--- config.mk ---
export PLATFORM = ihp-sg13g2
export DESIGN_NAME = uart_tx_serializer
export DESIGN_NICKNAME = d
export VERILOG_FILES = /design/src/rtl/uart_pkg.sv /design/src/rtl/uart_tx_bit_timer.sv /design/src/rtl/uart_tx_serializer.sv
export SDC_FILE = /design/constraint.sdc
export NUM_CORES = 1
export LEC_CHECK = 0
export BUFFER_PORTS_ARGS = -buffer_cell sg13g2_buf_2
export CAP_MARGIN = 20
export CORE_MARGIN = 24
export CORE_UTILIZATION = 55
export CTS_BUF_LIST = sg13g2_buf_16
export DETAILED_ROUTE_END_ITERATION = 6
export GPL_TIMING_DRIVEN = 0
export HOLD_SLACK_MARGIN = 0.02
export PLACE_DENSITY = 0.89
export SLEW_MARGIN = 20
export SYNTH_ARGS = -nofsm -noshare
export SYNTH_HDL_FRONTEND = slang
export SYNTH_SLANG_ARGS = --single-unit
--- constraint.sdc ---
create_clock -name CLK -period 1.5 [get_ports CLK]
set_input_delay 0.3 -clock CLK [delete_from_list [all_inputs] [get_ports CLK]]
set_output_delay 0.3 -clock CLK [all_outputs]
set_load 0.01 [all_outputs]
--- src/rtl/uart_pkg.sv ---
// Shared UART definitions: TX state encoding, parity constants, default
// sizing and frame-length constants used by the transmit path.
package uart_pkg;

  typedef enum logic [2:0] {
    TX_IDLE   = 3'd0,
    TX_START  = 3'd1,
    TX_DATA   = 3'd2,
    TX_PARITY = 3'd3,
    TX_STOP   = 3'd4
  } tx_state_t;

  localparam logic PARITY_EVEN = 1'b0;
  localparam logic PARITY_ODD  = 1'b1;

  localparam int unsigned DEFAULT_PRESCALE   = 8;
  localparam int unsigned DEFAULT_DATA_WIDTH = 8;

  // Bit periods per frame with a single stop bit.
  localparam int unsigned FRAME_BITS_NO_PARITY = 10;
  localparam int unsigned FRAME_BITS_PARITY    = 11;

  // Bit periods in a single-stop-bit frame for a given parity setting.
  function automatic int unsigned frame_bits(input logic parity_en);
    return parity_en ? FRAME_BITS_PARITY : FRAME_BITS_NO_PARITY;
  endfunction

endpackage

--- src/rtl/uart_tx_bit_timer.sv ---
// Bit timing for the UART transmitter: an edge counter that divides each bit
// into PRESCALE clocks, and a bit counter that tracks data bits in DATA.
// Produces bit_done (end of the current bit period) and last_data_bit
// (end of the final data bit) strobes for the FSM.
module uart_tx_bit_timer
  import uart_pkg::*;
#(
  parameter int unsigned PRESCALE   = DEFAULT_PRESCALE,
  parameter int unsigned DATA_WIDTH = DEFAULT_DATA_WIDTH
) (
  input  logic clk,
  input  logic rst_n,
  input  logic active,
  input  logic in_data,
  output logic bit_done,
  output logic last_data_bit
);

  localparam int unsigned CW = (PRESCALE > 1) ? $clog2(PRESCALE) : 1;

  logic [CW-1:0] edge_cnt;
  logic [3:0]    bit_cnt;

  assign bit_done      = active && (edge_cnt == CW'(PRESCALE - 1));
  assign last_data_bit = in_data && bit_done && (bit_cnt == 4'(DATA_WIDTH - 1));

  // Edge counter: runs 0..PRESCALE-1 while a frame is active, held at 0 in idle.
  always_ff @(posedge clk or negedge rst_n) begin
    if (!rst_n) begin
      edge_cnt <= '0;
    end else if (!active || bit_done) begin
      edge_cnt <= '0;
    end else begin
      edge_cnt <= edge_cnt + 1'b1;
    end
  end

  // Bit counter: advances once per data bit, cleared outside DATA and on its last bit.
  always_ff @(posedge clk or negedge rst_n) begin
    if (!rst_n) begin
      bit_cnt <= '0;
    end else if (!in_data || last_data_bit) begin
      bit_cnt <= '0;
    end else if (bit_done) begin
      bit_cnt <= bit_cnt + 1'b1;
    end
  end

endmodule

--- src/rtl/uart_tx_serializer.sv ---
// UART transmitter: accepts a parallel byte on Data_Valid while idle and
// sends start bit, data LSB first, optional parity, and stop bit on TX_OUT.
// Each bit lasts PRESCALE clocks. Define UART_TX_TWO_STOP_EN to send two
// stop bits instead of one.
module uart_tx_serializer
  import uart_pkg::*;
#(
  parameter int unsigned DATA_WIDTH = DEFAULT_DATA_WIDTH,
  parameter int unsigned PRESCALE   = DEFAULT_PRESCALE
) (
  input  logic                  CLK,
  input  logic                  RST,
  input  logic                  Data_Valid,
  input  logic [DATA_WIDTH-1:0] P_Data,
  input  logic                  Parity_Enable,
  input  logic                  Parity_Type,
  output logic                  TX_OUT,
  output logic                  Busy
);

  tx_state_t             state;
  logic [DATA_WIDTH-1:0] data_reg;
  logic [DATA_WIDTH-1:0] shift_reg;
  logic                  par_en_reg;
  logic                  par_type_reg;
  logic                  parity_calc;
  logic                  bit_done;
  logic                  last_data_bit;
`ifdef UART_TX_TWO_STOP_EN
  logic                  stop_second;
`endif

  // Parity always comes from the latched byte so mid-frame input changes are harmless.
  always_comb begin
    parity_calc = ^data_reg;
    if (par_type_reg == PARITY_ODD) begin
      parity_calc = ~(^data_reg);
    end
  end

  uart_tx_bit_timer #(
    .PRESCALE   (PRESCALE),
    .DATA_WIDTH (DATA_WIDTH)
  ) u_bit_timer (
    .clk           (CLK),
    .rst_n         (RST),
    .active        (state != TX_IDLE),
    .in_data       (state == TX_DATA),
    .bit_done      (bit_done),
    .last_data_bit (last_data_bit)
  );

  // Frame FSM; TX_OUT is loaded with the next bit's level on the edge that enters it.
  always_ff @(posedge CLK or negedge RST) begin
    if (!RST) begin
      state        <= TX_IDLE;
      TX_OUT       <= 1'b1;
      Busy         <= 1'b0;
      data_reg     <= '0;
      shift_reg    <= '0;
      par_en_reg   <= 1'b0;
      par_type_reg <= PARITY_EVEN;
`ifdef UART_TX_TWO_STOP_EN
      stop_second  <= 1'b0;
`endif
    end else begin
      case (state)
        TX_IDLE: begin
          TX_OUT <= 1'b1;
          Busy   <= 1'b0;
          if (Data_Valid) begin
            data_reg     <= P_Data;
            shift_reg    <= P_Data;
            par_en_reg   <= Parity_Enable;
            par_type_reg <= Parity_Type;
            state        <= TX_START;
            TX_OUT       <= 1'b0;
            Busy         <= 1'b1;
          end
        end
        TX_START: begin
          if (bit_done) begin
            state     <= TX_DATA;
            TX_OUT    <= shift_reg[0];
            shift_reg <= shift_reg >> 1;
          end
        end
        TX_DATA: begin
          if (last_data_bit) begin
            if (par_en_reg) begin
              state  <= TX_PARITY;
              TX_OUT <= parity_calc;
            end else begin
              state  <= TX_STOP;
              TX_OUT <= 1'b1;
            end
          end else if (bit_done) begin
            TX_OUT    <= shift_reg[0];
            shift_reg <= shift_reg >> 1;
          end
        end
        TX_PARITY: begin
          if (bit_done) begin
            state  <= TX_STOP;
            TX_OUT <= 1'b1;
          end
        end
        TX_STOP: begin
          if (bit_done) begin
`ifdef UART_TX_TWO_STOP_EN
            // First stop-bit period just arms the second; line stays high throughout.
            if (!stop_second) begin
              stop_second <= 1'b1;
            end else begin
              stop_second <= 1'b0;
              state       <= TX_IDLE;
              Busy        <= 1'b0;
            end
`else
            state <= TX_IDLE;
            Busy  <= 1'b0;
`endif
          end
        end
        default: begin
          state  <= TX_IDLE;
          TX_OUT <= 1'b1;
          Busy   <= 1'b0;
        end
      endcase
    end
  end

endmodule

Word-level counts from Yosys, hierarchy flattened --
Cells that the tools add are included.
Storage, ports and cells: logic and storage cells 68, input port bits 13, output and inout bits 2, bits in registers 30
Operators by class: eq/ne operators 12, $add $sub $neg 2, multiplexer cells 24, bitwise gates (word level) 3, reduce and logical (&&, ||, !) cells 18
Operators by type and width (count):
- two-way mux 8 bit | 3
- one-hot mux 8 bit (3 select lines) | 1
- two-way mux 3 bit | 7
- one-hot mux 3 bit (5 select lines) | 1
- two-way mux 1 bit | 8
- two-way mux 4 bit | 2
- parity 8 bit | 1
- == test 3 x 2 -> 1 bit, second input constant | 2
- == test 3 bit, second input constant | 2
- inequality test 2 x 1 -> 1 bit, second input constant | 3
- inequality test 2 bit, second input constant | 3
- AND reduction 2 bit | 3
- nonzero test 3 bit | 2
- one-hot mux 1 bit (5 select lines) | 1
- AND reduction 5 bit | 1
- adder 4 x 1 -> 4 bit, second input constant | 1
- == test 4 x 3 -> 1 bit, second input constant | 1
- adder 3 x 1 -> 3 bit, second input constant | 1
- == test 3 x 1 -> 1 bit, second input constant | 1
- logical AND 1 bit | 3
- logical NOT 3 bit | 1
- NOT 1 bit | 3
- one-hot mux 1 bit (3 select lines) | 1
- AND reduction 3 bit | 1
- 4 further kinds | 6

Logic depth before layout (Yosys ltp) --
Gate-level depths: netlist of run 1.
depth after elaboration 6, mapped depth 8, mapped depth without buffers 5

Hierarchy --
From an unflattened synthesis of run 1, not the netlist that was laid out.
Unflattened totals: cells, all modules 147, area, all modules 2850.3 sq um
Modules (own cells, without submodules):
- uart_tx_serializer | sequential area each 1126.7 sq um, cells an instance 118, times used 1, area each 2269.7 sq um
- uart_tx_bit_timer | sequential area each 342.9 sq um, cells an instance 29, times used 1, area each 580.6 sq um

Worst setup path before layout of run 1 --
No wires, ideal clock.
path kind reg-to-reg, start point register u_bit_timer.edge_cnt[0], end point register shift_reg[4], buffers on the path 3, setup slack 0.429 ns, stages on the path, launching flop included 9, data required time 1.373 ns, clock period less this slack 1.071 ns, library setup time 0.127 ns, arrival 0.943 ns, cells stage by stage dfrbpq_1 > and3_1 > buf_8 > nand3b_1 > a22oi_1 > buf_4 > buf_16 > nand2_2 > o21ai_1
Between the ends: word-level cells in the longest chain between the ends 6, elaborated cells between the ends (all ways) 9, classes of those cells eq/ne: 2; mux: 3; reduce/logical: 4
Ends and longest elaborated chain:
- from (decl) | line uart_tx_bit_timer.sv:21 | logic [CW-1:0] edge_cnt;
- from (signal assigned) | line uart_tx_bit_timer.sv:34 | edge_cnt <= edge_cnt + 1'b1;
- == test 3 bit (*) | line uart_tx_bit_timer.sv:24 | assign bit_done = active && (edge_cnt == CW'(PRESCALE - 1));
- logical AND 1 bit (*) | line uart_tx_bit_timer.sv:24
- logical AND 1 bit (2 in a row) | line uart_tx_bit_timer.sv:25 | assign last_data_bit = in_data && bit_done && (bit_cnt == 4'(DATA_WIDTH - 1));
- inequality test 2 bit (no line)
- AND reduction 3 bit (no line)
- to (signal assigned) | line uart_tx_serializer.sv:73 | shift_reg <= P_Data;
- to (signal assigned) | line uart_tx_serializer.sv:85 | shift_reg <= shift_reg >> 1;
- to (signal assigned) | line uart_tx_serializer.sv:99 | shift_reg <= shift_reg >> 1;
- to (decl) | line uart_tx_serializer.sv:23 | logic [DATA_WIDTH-1:0] shift_reg;
Mark *: on every way between the ends. The rest lies on a longest branch, timed or not. The select of a mux whose other input is x is not followed. A chain may end at the register's enable or synchronous reset.

Final worst setup path of run 1 --
Same ends and word-level chain as after synthesis.

==> flow_metrics.env, run 1 <==
export IMPL_cp_required_ns=1.52
export IMPL_postSynthNetCount=165
export IMPL_hold_class="reg2reg"
export IMPL_tightest_slew_ns=0.266
export IMPL_htree_levels=3
export IMPL_antenna_cells=0
export IMPL_firstDrtPassIters=4
export IMPL_power_total_mw=2.25
export IMPL_leakagePower_nw=118
export IMPL_relSlewSlack_pct=89.4
export IMPL_numClockSinks=30
export IMPL_pin_count=15
export IMPL_fin_area_um2=3440
export IMPL_crit_fanout=8
export IMPL_critPathCaptureType="flop"
export IMPL_arrival_ns=1.44
export IMPL_drc=0
export IMPL_viasPerCell=6.59
export IMPL_wirelength_um=5080
export IMPL_vdd_ir_drop_max_uv=6460
export IMPL_io_buffers=14
export IMPL_grt_max_degree=9
export IMPL_layout_common_cells="dfrbpq_1 (30), buf_2 (18), buf_1 (12)"
export IMPL_grtUsageTotal_pct=5.33
export IMPL_crit_type="reg2reg"
export IMPL_fmax_mhz=705
export IMPL_std_cell_rows=18
export IMPL_min_period_ns=1.42
export IMPL_antenna_found_initial=0
export IMPL_min_period_over_period_pct=94.6
export IMPL_final_common_cell="dfrbpq_1"
export IMPL_cts_clk_slew_worst_paths_ns=0.02
export IMPL_ys_types=29
export IMPL_drv_fanout=0
export IMPL_insertion_delay_ns=0.16
export IMPL_die_h_um=119
export IMPL_p_per_area_nw_per_um2=654
export IMPL_synth_area_top_cells="dfrbpq_1 (53%), mux2_1 (6.5%), xnor2_1 (5.7%)"
export IMPL_wl_per_cell_um=26.9
export IMPL_num_tap_cells=0
export IMPL_cts_max_path_buffers=2
export IMPL_first_global_vias=1238
export IMPL_run_status="finished, final reports clean"
export IMPL_yosysWarnings=1
export IMPL_die_w_um=119
export IMPL_ys_seq_area_share_pct=52.6
export IMPL_synthesis_instances=152
export IMPL_setup_viol=0
export IMPL_finalClockSkew_ns=0.00204
export IMPL_area_growth_synth_to_final_pct=23.2
export IMPL_cts_tree="built"
export IMPL_avgSynthCellArea_um2=18.4
export IMPL_dp_hpwl_um=3710
export IMPL_drive_gt1_share_pct=20.1
export IMPL_synth_top_area_share_pct=52.6
export IMPL_nFillCells=202
export IMPL_dpl_cell_area_um2=3000
export IMPL_start_util_pct=57.8
export IMPL_core_um2=4830
export IMPL_grt_overflow_total=0
export IMPL_cts_made_buffers=9
export IMPL_layout_nets=202
export IMPL_dieArea_um2=14200
export IMPL_gp_routability_congestion=0.477
export IMPL_drtAntennaViolNets=0
export IMPL_synth_top_area_cell="dfrbpq_1"
export IMPL_rsz0062_at_grt="true"
export IMPL_hold_viol=0
export IMPL_synth_seq_cells=30
export IMPL_first_iter_violations=117
export IMPL_ctsRootBufferMaster="buf_16"
export IMPL_hold_buffers=0
export IMPL_vias=1246
export IMPL_crit_path_start_kind="flop"
export IMPL_maxCapViolations=0
export IMPL_syn_area_um2=2790
export IMPL_grt_pass1_wl_um=8110
export IMPL_drv_slew=0
[synth_stat cells (all sizes together)]
cell type  instances
buf                8
xor2               3
a21oi              9
nand2b             1
mux2              11
xnor2             11
a221oi             1
a21o               1
a22oi              5
nor3               4
nand2             12
nor4               2
o21ai             11
nor2              11
and3               1
nor2b              8
or3                1
nand3b             2
nand4              1
dfrbpq            30
or2                2
inv                7
nand3             10
[final cells by class]
| class | instances | area [µm²] | share of cell area (%) |
|---|---|---|---|
| timing repair buffer | 26 | 218 | 6.32 |
| sequential | 30 | 1470 | 42.7 |
| clock inverter | 2 | 10.9 | 0.316 |
| multi-input combinational | 107 | 1170 | 33.9 |
| clock buffer | 9 | 408 | 11.9 |
| buffer | 8 | 131 | 3.79 |
| inverter | 7 | 39.9 | 1.16 |
[worst paths after layout]
| check | from | to | slack (ns) | cells after the start |
|---|---|---|---|---|
| worst min-delay path | shift_reg[5]$_DFFE_PN0P_ | shift_reg[5]$_DFFE_PN0P_ | 0.29 | 2 |
| max in group asynchronous | RST | shift_reg[1]$_DFFE_PN0P_ | 0.74 | 3 |
| worst max register to register | u_bit_timer.edge_cnt[0]$_DFF_PN0_ | shift_reg[4]$_DFFE_PN0P_ | 0.08 | 10 |
| min in group asynchronous | RST | shift_reg[3]$_DFFE_PN0P_ | 0.44 | 2 |
| worst max-delay path | u_bit_timer.edge_cnt[0]$_DFF_PN0_ | shift_reg[4]$_DFFE_PN0P_ | 0.08 | 10 |
| worst min register to register | shift_reg[5]$_DFFE_PN0P_ | shift_reg[5]$_DFFE_PN0P_ | 0.29 | 2 |
[where the power goes]
group	internal, mW	switching [mW]
Clock	0.872	0.287
Sequential	1.06	0
Combinational	0.0147	0.0171
[stage by stage]
step / util [%] / setup TNS (ns) / hold WS, ns / setup slack [ns] / std cells
6_report: 71.2 / 0 / 0.290 / 0.0814 / 189
3_5_place_dp: 62.1 / -0.399 / 0.279 / -0.0928 / 177
3_3_place_gp: 60.4 / 0 / 0.275 / 0.344 / 166
5_1_grt: 71.2 / -0.176 / 0.301 / -0.0458 / 189
2_1_floorplan: - / 0 / 0.262 / 0.429 / 152
4_1_cts: 70.9 / 0 / 0.288 / 0.0207 / 189
[critical path, cell delays in order, from the launching register on]
cell and delay, ns:
dfrbpq_1 0.22, and3_1 0.16, buf_8 0.08, buf_2 0.12, nand3b_1 0.14, a22oi_1 0.12, buf_4 0.15, buf_16 0.08
buf_2 0.12, nand2_2 0.06, o21ai_1 0.04
[kinds of logic after synthesis]
family / after synthesis / share of synthesized area [%]
compound gates: 27 / 9.41
buf+inv: 15 / 6.04
flops: 30 / 52.6
simple gates: 55 / 17.5
xor+xnor: 14 / 7.27
mux: 11 / 7.21
[per-layer routing]
| metal | global-route usage (%) | routed length, µm |
|---|---|---|
| Metal2 | 15.3 | 2810 |
| Metal5 | 0 | 0 |
| Metal4 | 0.167 | 365 |
| Metal3 | 6.92 | 1900 |
[repair_timing]
action,CTS,global route
setup buffers,1,0
pin swaps,1,0
setup endpoints to repair,5,13
gates cloned,0,0
gates resized for setup,1,4
Power figures use the tool's default switching activity.
==> run 2, diff against run 1 <==
- CORE_MARGIN: 24 -> 20
- CORE_UTILIZATION: 55 -> 50
- PLACE_DENSITY: 0.89 -> 0.83
==> run 2 against run 1 <==
Compared with the run above:
- register-to-register slack improved by 0.05 ns
- sequential cell count is the same
- cell count unchanged
- clock skew up 0.00081 ns
- first-iteration DRC count down 15%
- count of clock-buffer cells in the layout unchanged
- sequential share of layout area about the same
- critical path type unchanged
- largest power group unchanged
- highest routed layer unchanged
==> flow_metrics.env, run 2 (same netlist as run 1, synthesis figures left out) <==
export IMPL_cp_top_family="buffers and inverters"
export IMPL_tightest_slew_ns=0.256
export IMPL_final_common_cell="dfrbpq_1"
export IMPL_start_util_pct=52.3
export IMPL_first_iter_violations=99
export IMPL_cts_made_buffers=9
export IMPL_fmax_mhz=728
export IMPL_area_growth_synth_to_final_pct=23.5
export IMPL_drv_slew=0
export IMPL_drive_gt1_share_pct=20.6
export IMPL_firstDrtPassIters=4
export IMPL_min_delay_start="u_bit_timer.edge_cnt[0]$_DFF_PN0_"
export IMPL_grt_pass1_wl_um=7580
export IMPL_p_switching_mw=0.300
export IMPL_num_tap_cells=0
export IMPL_comb_power_share_pct=1.4
export IMPL_r2r_end="shift_reg[6]$_DFFE_PN0P_"
export IMPL_crit_top_cell="buf_4"
export IMPL_grt_overflow_total=0
export IMPL_die_w_um=115
export IMPL_min_period_ns=1.37
export IMPL_drv_fanout=0
export IMPL_reg2reg_slack_ns=0.13
export IMPL_drtAntennaViolNets=0
export IMPL_min_period_over_period_pct=91.6
export IMPL_p_per_area_nw_per_um2=652
export IMPL_first_global_vias=1217
export IMPL_wirelength_um=4700
export IMPL_critPathCaptureType="flop"
export IMPL_rsz0062_at_grt="false"
export IMPL_wl_per_cell_um=24.9
export IMPL_crit_chain="and3_1 -> buf_8 -> buf_2 -> nand3b_1 -> a22oi_1 -> buf_4 -> buf_16 -> buf_4 -> nand2_2 -> o21ai_1"
export IMPL_antenna_cells=0
export IMPL_htree_levels=3
export IMPL_crit_type="reg2reg"
export IMPL_gp_routability_congestion=0.486
export IMPL_setup_viol=0
export IMPL_hold_class="reg2reg"
export IMPL_core_um2=5340
export IMPL_cp_slowest_stage_delay_ns=0.21
export IMPL_crit_path_start_kind="flop"
export IMPL_seqPwrFrac_pct=47.3
export IMPL_slowest_stage="dfrbpq_1"
export IMPL_relSlewSlack_pct=89.8
export IMPL_hold_viol=0
export IMPL_arrival_ns=1.39
export IMPL_std_cell_rows=19
export IMPL_crit_fanout=8
export IMPL_p_clk_share_pct=51.4
export IMPL_reg2reg_depth=10
export IMPL_finalClockSkew_ns=0.00285
export IMPL_cts_clk_slew_worst_paths_ns=0.02
export IMPL_pin_count=15
export IMPL_grtUsageTotal_pct=5.47
export IMPL_finalNonFillerCells=189
export IMPL_run_status="finished, final reports clean"
export IMPL_r2r_start="u_bit_timer.edge_cnt[1]$_DFF_PN0_"
export IMPL_drc=0
export IMPL_vdd_ir_drop_max_uv=35000
export IMPL_die_h_um=115
export IMPL_intPower_mw=1.95
export IMPL_timing_critical_path_to="shift_reg[6]$_DFFE_PN0P_"
export IMPL_layout_common_cells="dfrbpq_1 (29), buf_2 (17), buf_1 (12)"
export IMPL_ctsRootBufferMaster="buf_16"
export IMPL_power_total_mw=2.25
export IMPL_worstPathBufferInverterCount=5
export IMPL_leakagePower_nw=147
export IMPL_cp_required_ns=1.51
export IMPL_viasPerCell=6.29
export IMPL_place_inst=177
export IMPL_dp_hpwl_um=3550
export IMPL_vias=1188
export IMPL_cts_max_path_buffers=2
export IMPL_swShare_pct=13.3
export IMPL_io_buffers=14
export IMPL_layout_nets=202
export IMPL_finalSetupTns_ns=0
export IMPL_critPathLaunch="u_bit_timer.edge_cnt[1]$_DFF_PN0_"
export IMPL_cp_num_cells=10
export IMPL_insertion_delay_ns=0.16
export IMPL_antenna_found_initial=0
export IMPL_dieArea_um2=13200
export IMPL_cts_tree="built"
export IMPL_grt_max_degree=9
export IMPL_maxCapViolations=0
export IMPL_numClockSinks=30
-- run 2: through the flow --
stage	setup WS (ns)	area [µm²]	util [%]	hold WS, ns
detailed placement	-0.125	3000	56.2	0.278
finish	0.127	3450	64.6	0.283
global route	0.0270	3450	64.6	0.302
global placement	0.341	2920	54.7	0.275
CTS	0.0542	3430	64.2	0.284
floorplan	0.429	2790	-	0.262
-- run 2: layer usage --
layer | routed length, µm | global-route usage, % | share of wire, % | up-vias
Metal2 | 2680 | 14.9 | 57 | 534
Metal3 | 1830 | 7.53 | 39 | 34
Metal5 | 0 | 0 | 0 | -
Metal1 | - | - | - | 620
Metal4 | 187 | 0.487 | 4.0 | 0
-- run 2: worst min path at each step --
stage | end | slack (ns) | cells past startpoint
after global placement | shift_reg[1]$_DFFE_PN0P_ | 0.27 | 2
final | u_bit_timer.edge_cnt[0]$_DFF_PN0_ | 0.28 | 1
after floorplan | shift_reg[0]$_DFFE_PN0P_ | 0.26 | 2
after global routing | u_bit_timer.edge_cnt[0]$_DFF_PN0_ | 0.30 | 1
after detailed placement | shift_reg[0]$_DFFE_PN0P_ | 0.28 | 2
after CTS | shift_reg[3]$_DFFE_PN0P_ | 0.28 | 2
-- run 2: final cells by class --
type	count	area, µm²
buffer	8	131
fill	253	1890
clock inverter	2	10.9
inverter	7	39.9
multi-input combinational	107	1170
sequential	30	1470
clock buffer	9	408
timing repair buffer	26	223
-- run 2: power groups by stage --
stage          clock [mW]  sequential (mW)  combinational, mW
5_1_grt              1.20             1.06             0.0335
3_5_place_dp            0             1.07             0.0311
4_1_cts              1.17             1.06             0.0313
3_3_place_gp            0             1.07             0.0268
6_report             1.16             1.06             0.0308
2_1_floorplan           0             1.07            0.00527
-- run 2: what timing repair did --
item	CTS	global route
setup buffers	1	0
hold buffers	0	0
endpoints found under the setup margin	5	4
hold endpoints to repair	0	0
resized for setup	2	5
pin swaps	1	1
==> run 3, diff against run 2 <==
- REMOVE_ABC_BUFFERS: not set -> 1
==> run 3 against run 2 <==
Compared with the run above:
- via count is 4.9% lower
- global-route usage shrank 0.32 points
- non-clock buffer count is 6 lower
- wire length shrank 6.1%
- cell count fell by 3.2%
- worst hold slack got worse by 0.0021 ns
- fmax is 5.2% higher
- utilization decreased by 2.6 points
- critical path depth down 5
- die area stayed put
- critical path type unchanged
- largest cell class unchanged
==> flow_metrics.env, run 3 (same netlist as run 1, synthesis figures left out) <==
export IMPL_hold_class="reg2reg"
export IMPL_critPathCaptureType="flop"
export IMPL_timing_critical_path_to="data_reg[0]$_DFFE_PN0P_"
export IMPL_cts_tree="built"
export IMPL_crit_top_cell="buf_1"
export IMPL_relSlewSlack_pct=89.3
export IMPL_run_status="finished, final reports clean"
export IMPL_htree_levels=3
export IMPL_timing_final_ws_setup_ns=0.195
export IMPL_hold_buffers=0
export IMPL_grtUsageTotal_pct=5.16
export IMPL_drv_fanout=0
export IMPL_rsz0062_at_grt="false"
export IMPL_cp_slowest_stage_delay_ns=0.24
export IMPL_viasPerCell=6.17
export IMPL_wirelength_um=4410
export IMPL_grt_overflow_total=0
export IMPL_first_iter_violations=59
export IMPL_insertion_delay_ns=0.16
export IMPL_io_buffers=14
export IMPL_ctsRootBufferMaster="buf_16"
export IMPL_std_cell_rows=19
export IMPL_critPathLaunch="state[0]$_DFFE_PN0P_"
export IMPL_die_h_um=115
export IMPL_arrival_ns=1.34
export IMPL_final_common_cell="dfrbpq_1"
export IMPL_hold_viol=0
export IMPL_gp_routability_congestion=0.504
export IMPL_min_period_over_period_pct=87.0
export IMPL_pin_count=15
export IMPL_power_total_mw=2.26
export IMPL_first_global_vias=1153
export IMPL_area_growth_synth_to_final_pct=18.5
export IMPL_worstPathBufferInverterCount=2
export IMPL_drv_slew=0
export IMPL_r2r_start="state[0]$_DFFE_PN0P_"
export IMPL_cp_num_cells=5
export IMPL_crit_type="reg2reg"
export IMPL_vias=1130
export IMPL_slowest_stage="nor3_1"
export IMPL_dr_wl_metal3_um=1910
export IMPL_num_tap_cells=0
export IMPL_cp_required_ns=1.54
export IMPL_die_w_um=115
export IMPL_grt_pass1_wl_um=7020
export IMPL_grt_max_degree=9
export IMPL_dieArea_um2=13200
export IMPL_finalClockSkew_ns=0.000818
export IMPL_cts_clk_slew_worst_paths_ns=0.02
export IMPL_crit_chain="buf_1 -> nor3_1 -> nand2_1 -> buf_1 -> mux2_1"
export IMPL_leakagePower_nw=152
export IMPL_p_per_area_nw_per_um2=682
export IMPL_tightest_slew_ns=0.267
export IMPL_setup_viol=0
export IMPL_maxCapViolations=0
export IMPL_cp_top_family="simple AND/OR/NAND/NOR gates"
export IMPL_fmax_mhz=766
export IMPL_crit_fanout=8
export IMPL_core_um2=5340
export IMPL_antenna_found_initial=0
export IMPL_layout_common_cells="dfrbpq_1 (30), buf_1 (14), buf_2 (14)"
export IMPL_cts_setup_buffers=0
export IMPL_start_util_pct=52.3
export IMPL_min_period_ns=1.31
export IMPL_wl_metal4_um=224
export IMPL_drc=0
export IMPL_cts_made_buffers=9
export IMPL_drtAntennaViolNets=0
export IMPL_crit_path_start_kind="flop"
export IMPL_preCtsSetupSlack_ns=0.175
export IMPL_cts_max_path_buffers=2
export IMPL_post_cts_resized=0
export IMPL_firstDrtPassIters=4
export IMPL_dp_hpwl_um=3370
export IMPL_numClockSinks=30
export IMPL_drive_gt1_share_pct=14.8
export IMPL_reg2reg_depth=5
export IMPL_vdd_ir_drop_max_uv=6810
export IMPL_wl_per_cell_um=24.1
export IMPL_reg2reg_slack_ns=0.19
export IMPL_antenna_cells=0
export IMPL_layout_nets=196
export IMPL_r2r_end="data_reg[0]$_DFFE_PN0P_"
export IMPL_routedLengthmetal2_um=2280
## run 3: where the power goes
| part | total, mW | switching, mW | internal, mW |
|---|---|---|---|
| clock | 1.17 | 0.294 | 0.873 |
| combinational | 0.0304 | 0.0157 | 0.0147 |
| sequential | 1.06 | 0 | 1.06 |
| total | 2.26 | 0.310 | 1.95 |
## run 3: worst register-to-register path, stage by stage (launching register included)
cell and delay [ns]:
dfrbpq_1 0.17, buf_1 0.15, nor3_1 0.24, nand2_1 0.23
buf_1 0.22, mux2_1 0.18
## run 3: routing by layer
metal   vias to the layer above  part of all wire [%]  global-route usage, %
Metal5                        -                     0                      0
Metal2                      491                    52                   12.6
Metal1                      609                     -                      -
Metal3                       30                    43                   8.18
Metal4                        0                   5.1                  0.487
## run 3: stage by stage
stage	hold WS [ns]	cell area (µm²)	TNS [ns]	instances	util (%)
global route	0.293	3310	0	183	62.0
CTS	0.283	3310	0	183	62.0
global placement	0.273	2790	-0.303	158	52.2
floorplan	0.262	2660	0	144	-
finish	0.281	3310	0	183	62.0
detailed placement	0.277	2890	0	172	54.1
## run 3: layout make-up
type | instances | area, µm²
Inverter | 7 | 38.1
Multi-Input combinational cell | 107 | 1160
Clock inverter | 2 | 10.9
Clock buffer | 9 | 408
Fill cell | 269 | 2030
Timing Repair Buffer | 28 | 229
Sequential cell | 30 | 1470
## run 3: worst min-delay path by stage
| stage | from | end | slack, ns | cells after the start |
|---|---|---|---|---|
| after global placement | shift_reg[5]$_DFFE_PN0P_ | shift_reg[5]$_DFFE_PN0P_ | 0.27 | 2 |
| final | shift_reg[3]$_DFFE_PN0P_ | shift_reg[3]$_DFFE_PN0P_ | 0.28 | 2 |
| after CTS | shift_reg[3]$_DFFE_PN0P_ | shift_reg[3]$_DFFE_PN0P_ | 0.28 | 2 |
| after floorplan | shift_reg[0]$_DFFE_PN0P_ | shift_reg[0]$_DFFE_PN0P_ | 0.26 | 2 |
| after detailed placement | shift_reg[3]$_DFFE_PN0P_ | shift_reg[3]$_DFFE_PN0P_ | 0.28 | 2 |
| after global routing | shift_reg[3]$_DFFE_PN0P_ | shift_reg[3]$_DFFE_PN0P_ | 0.29 | 2 |
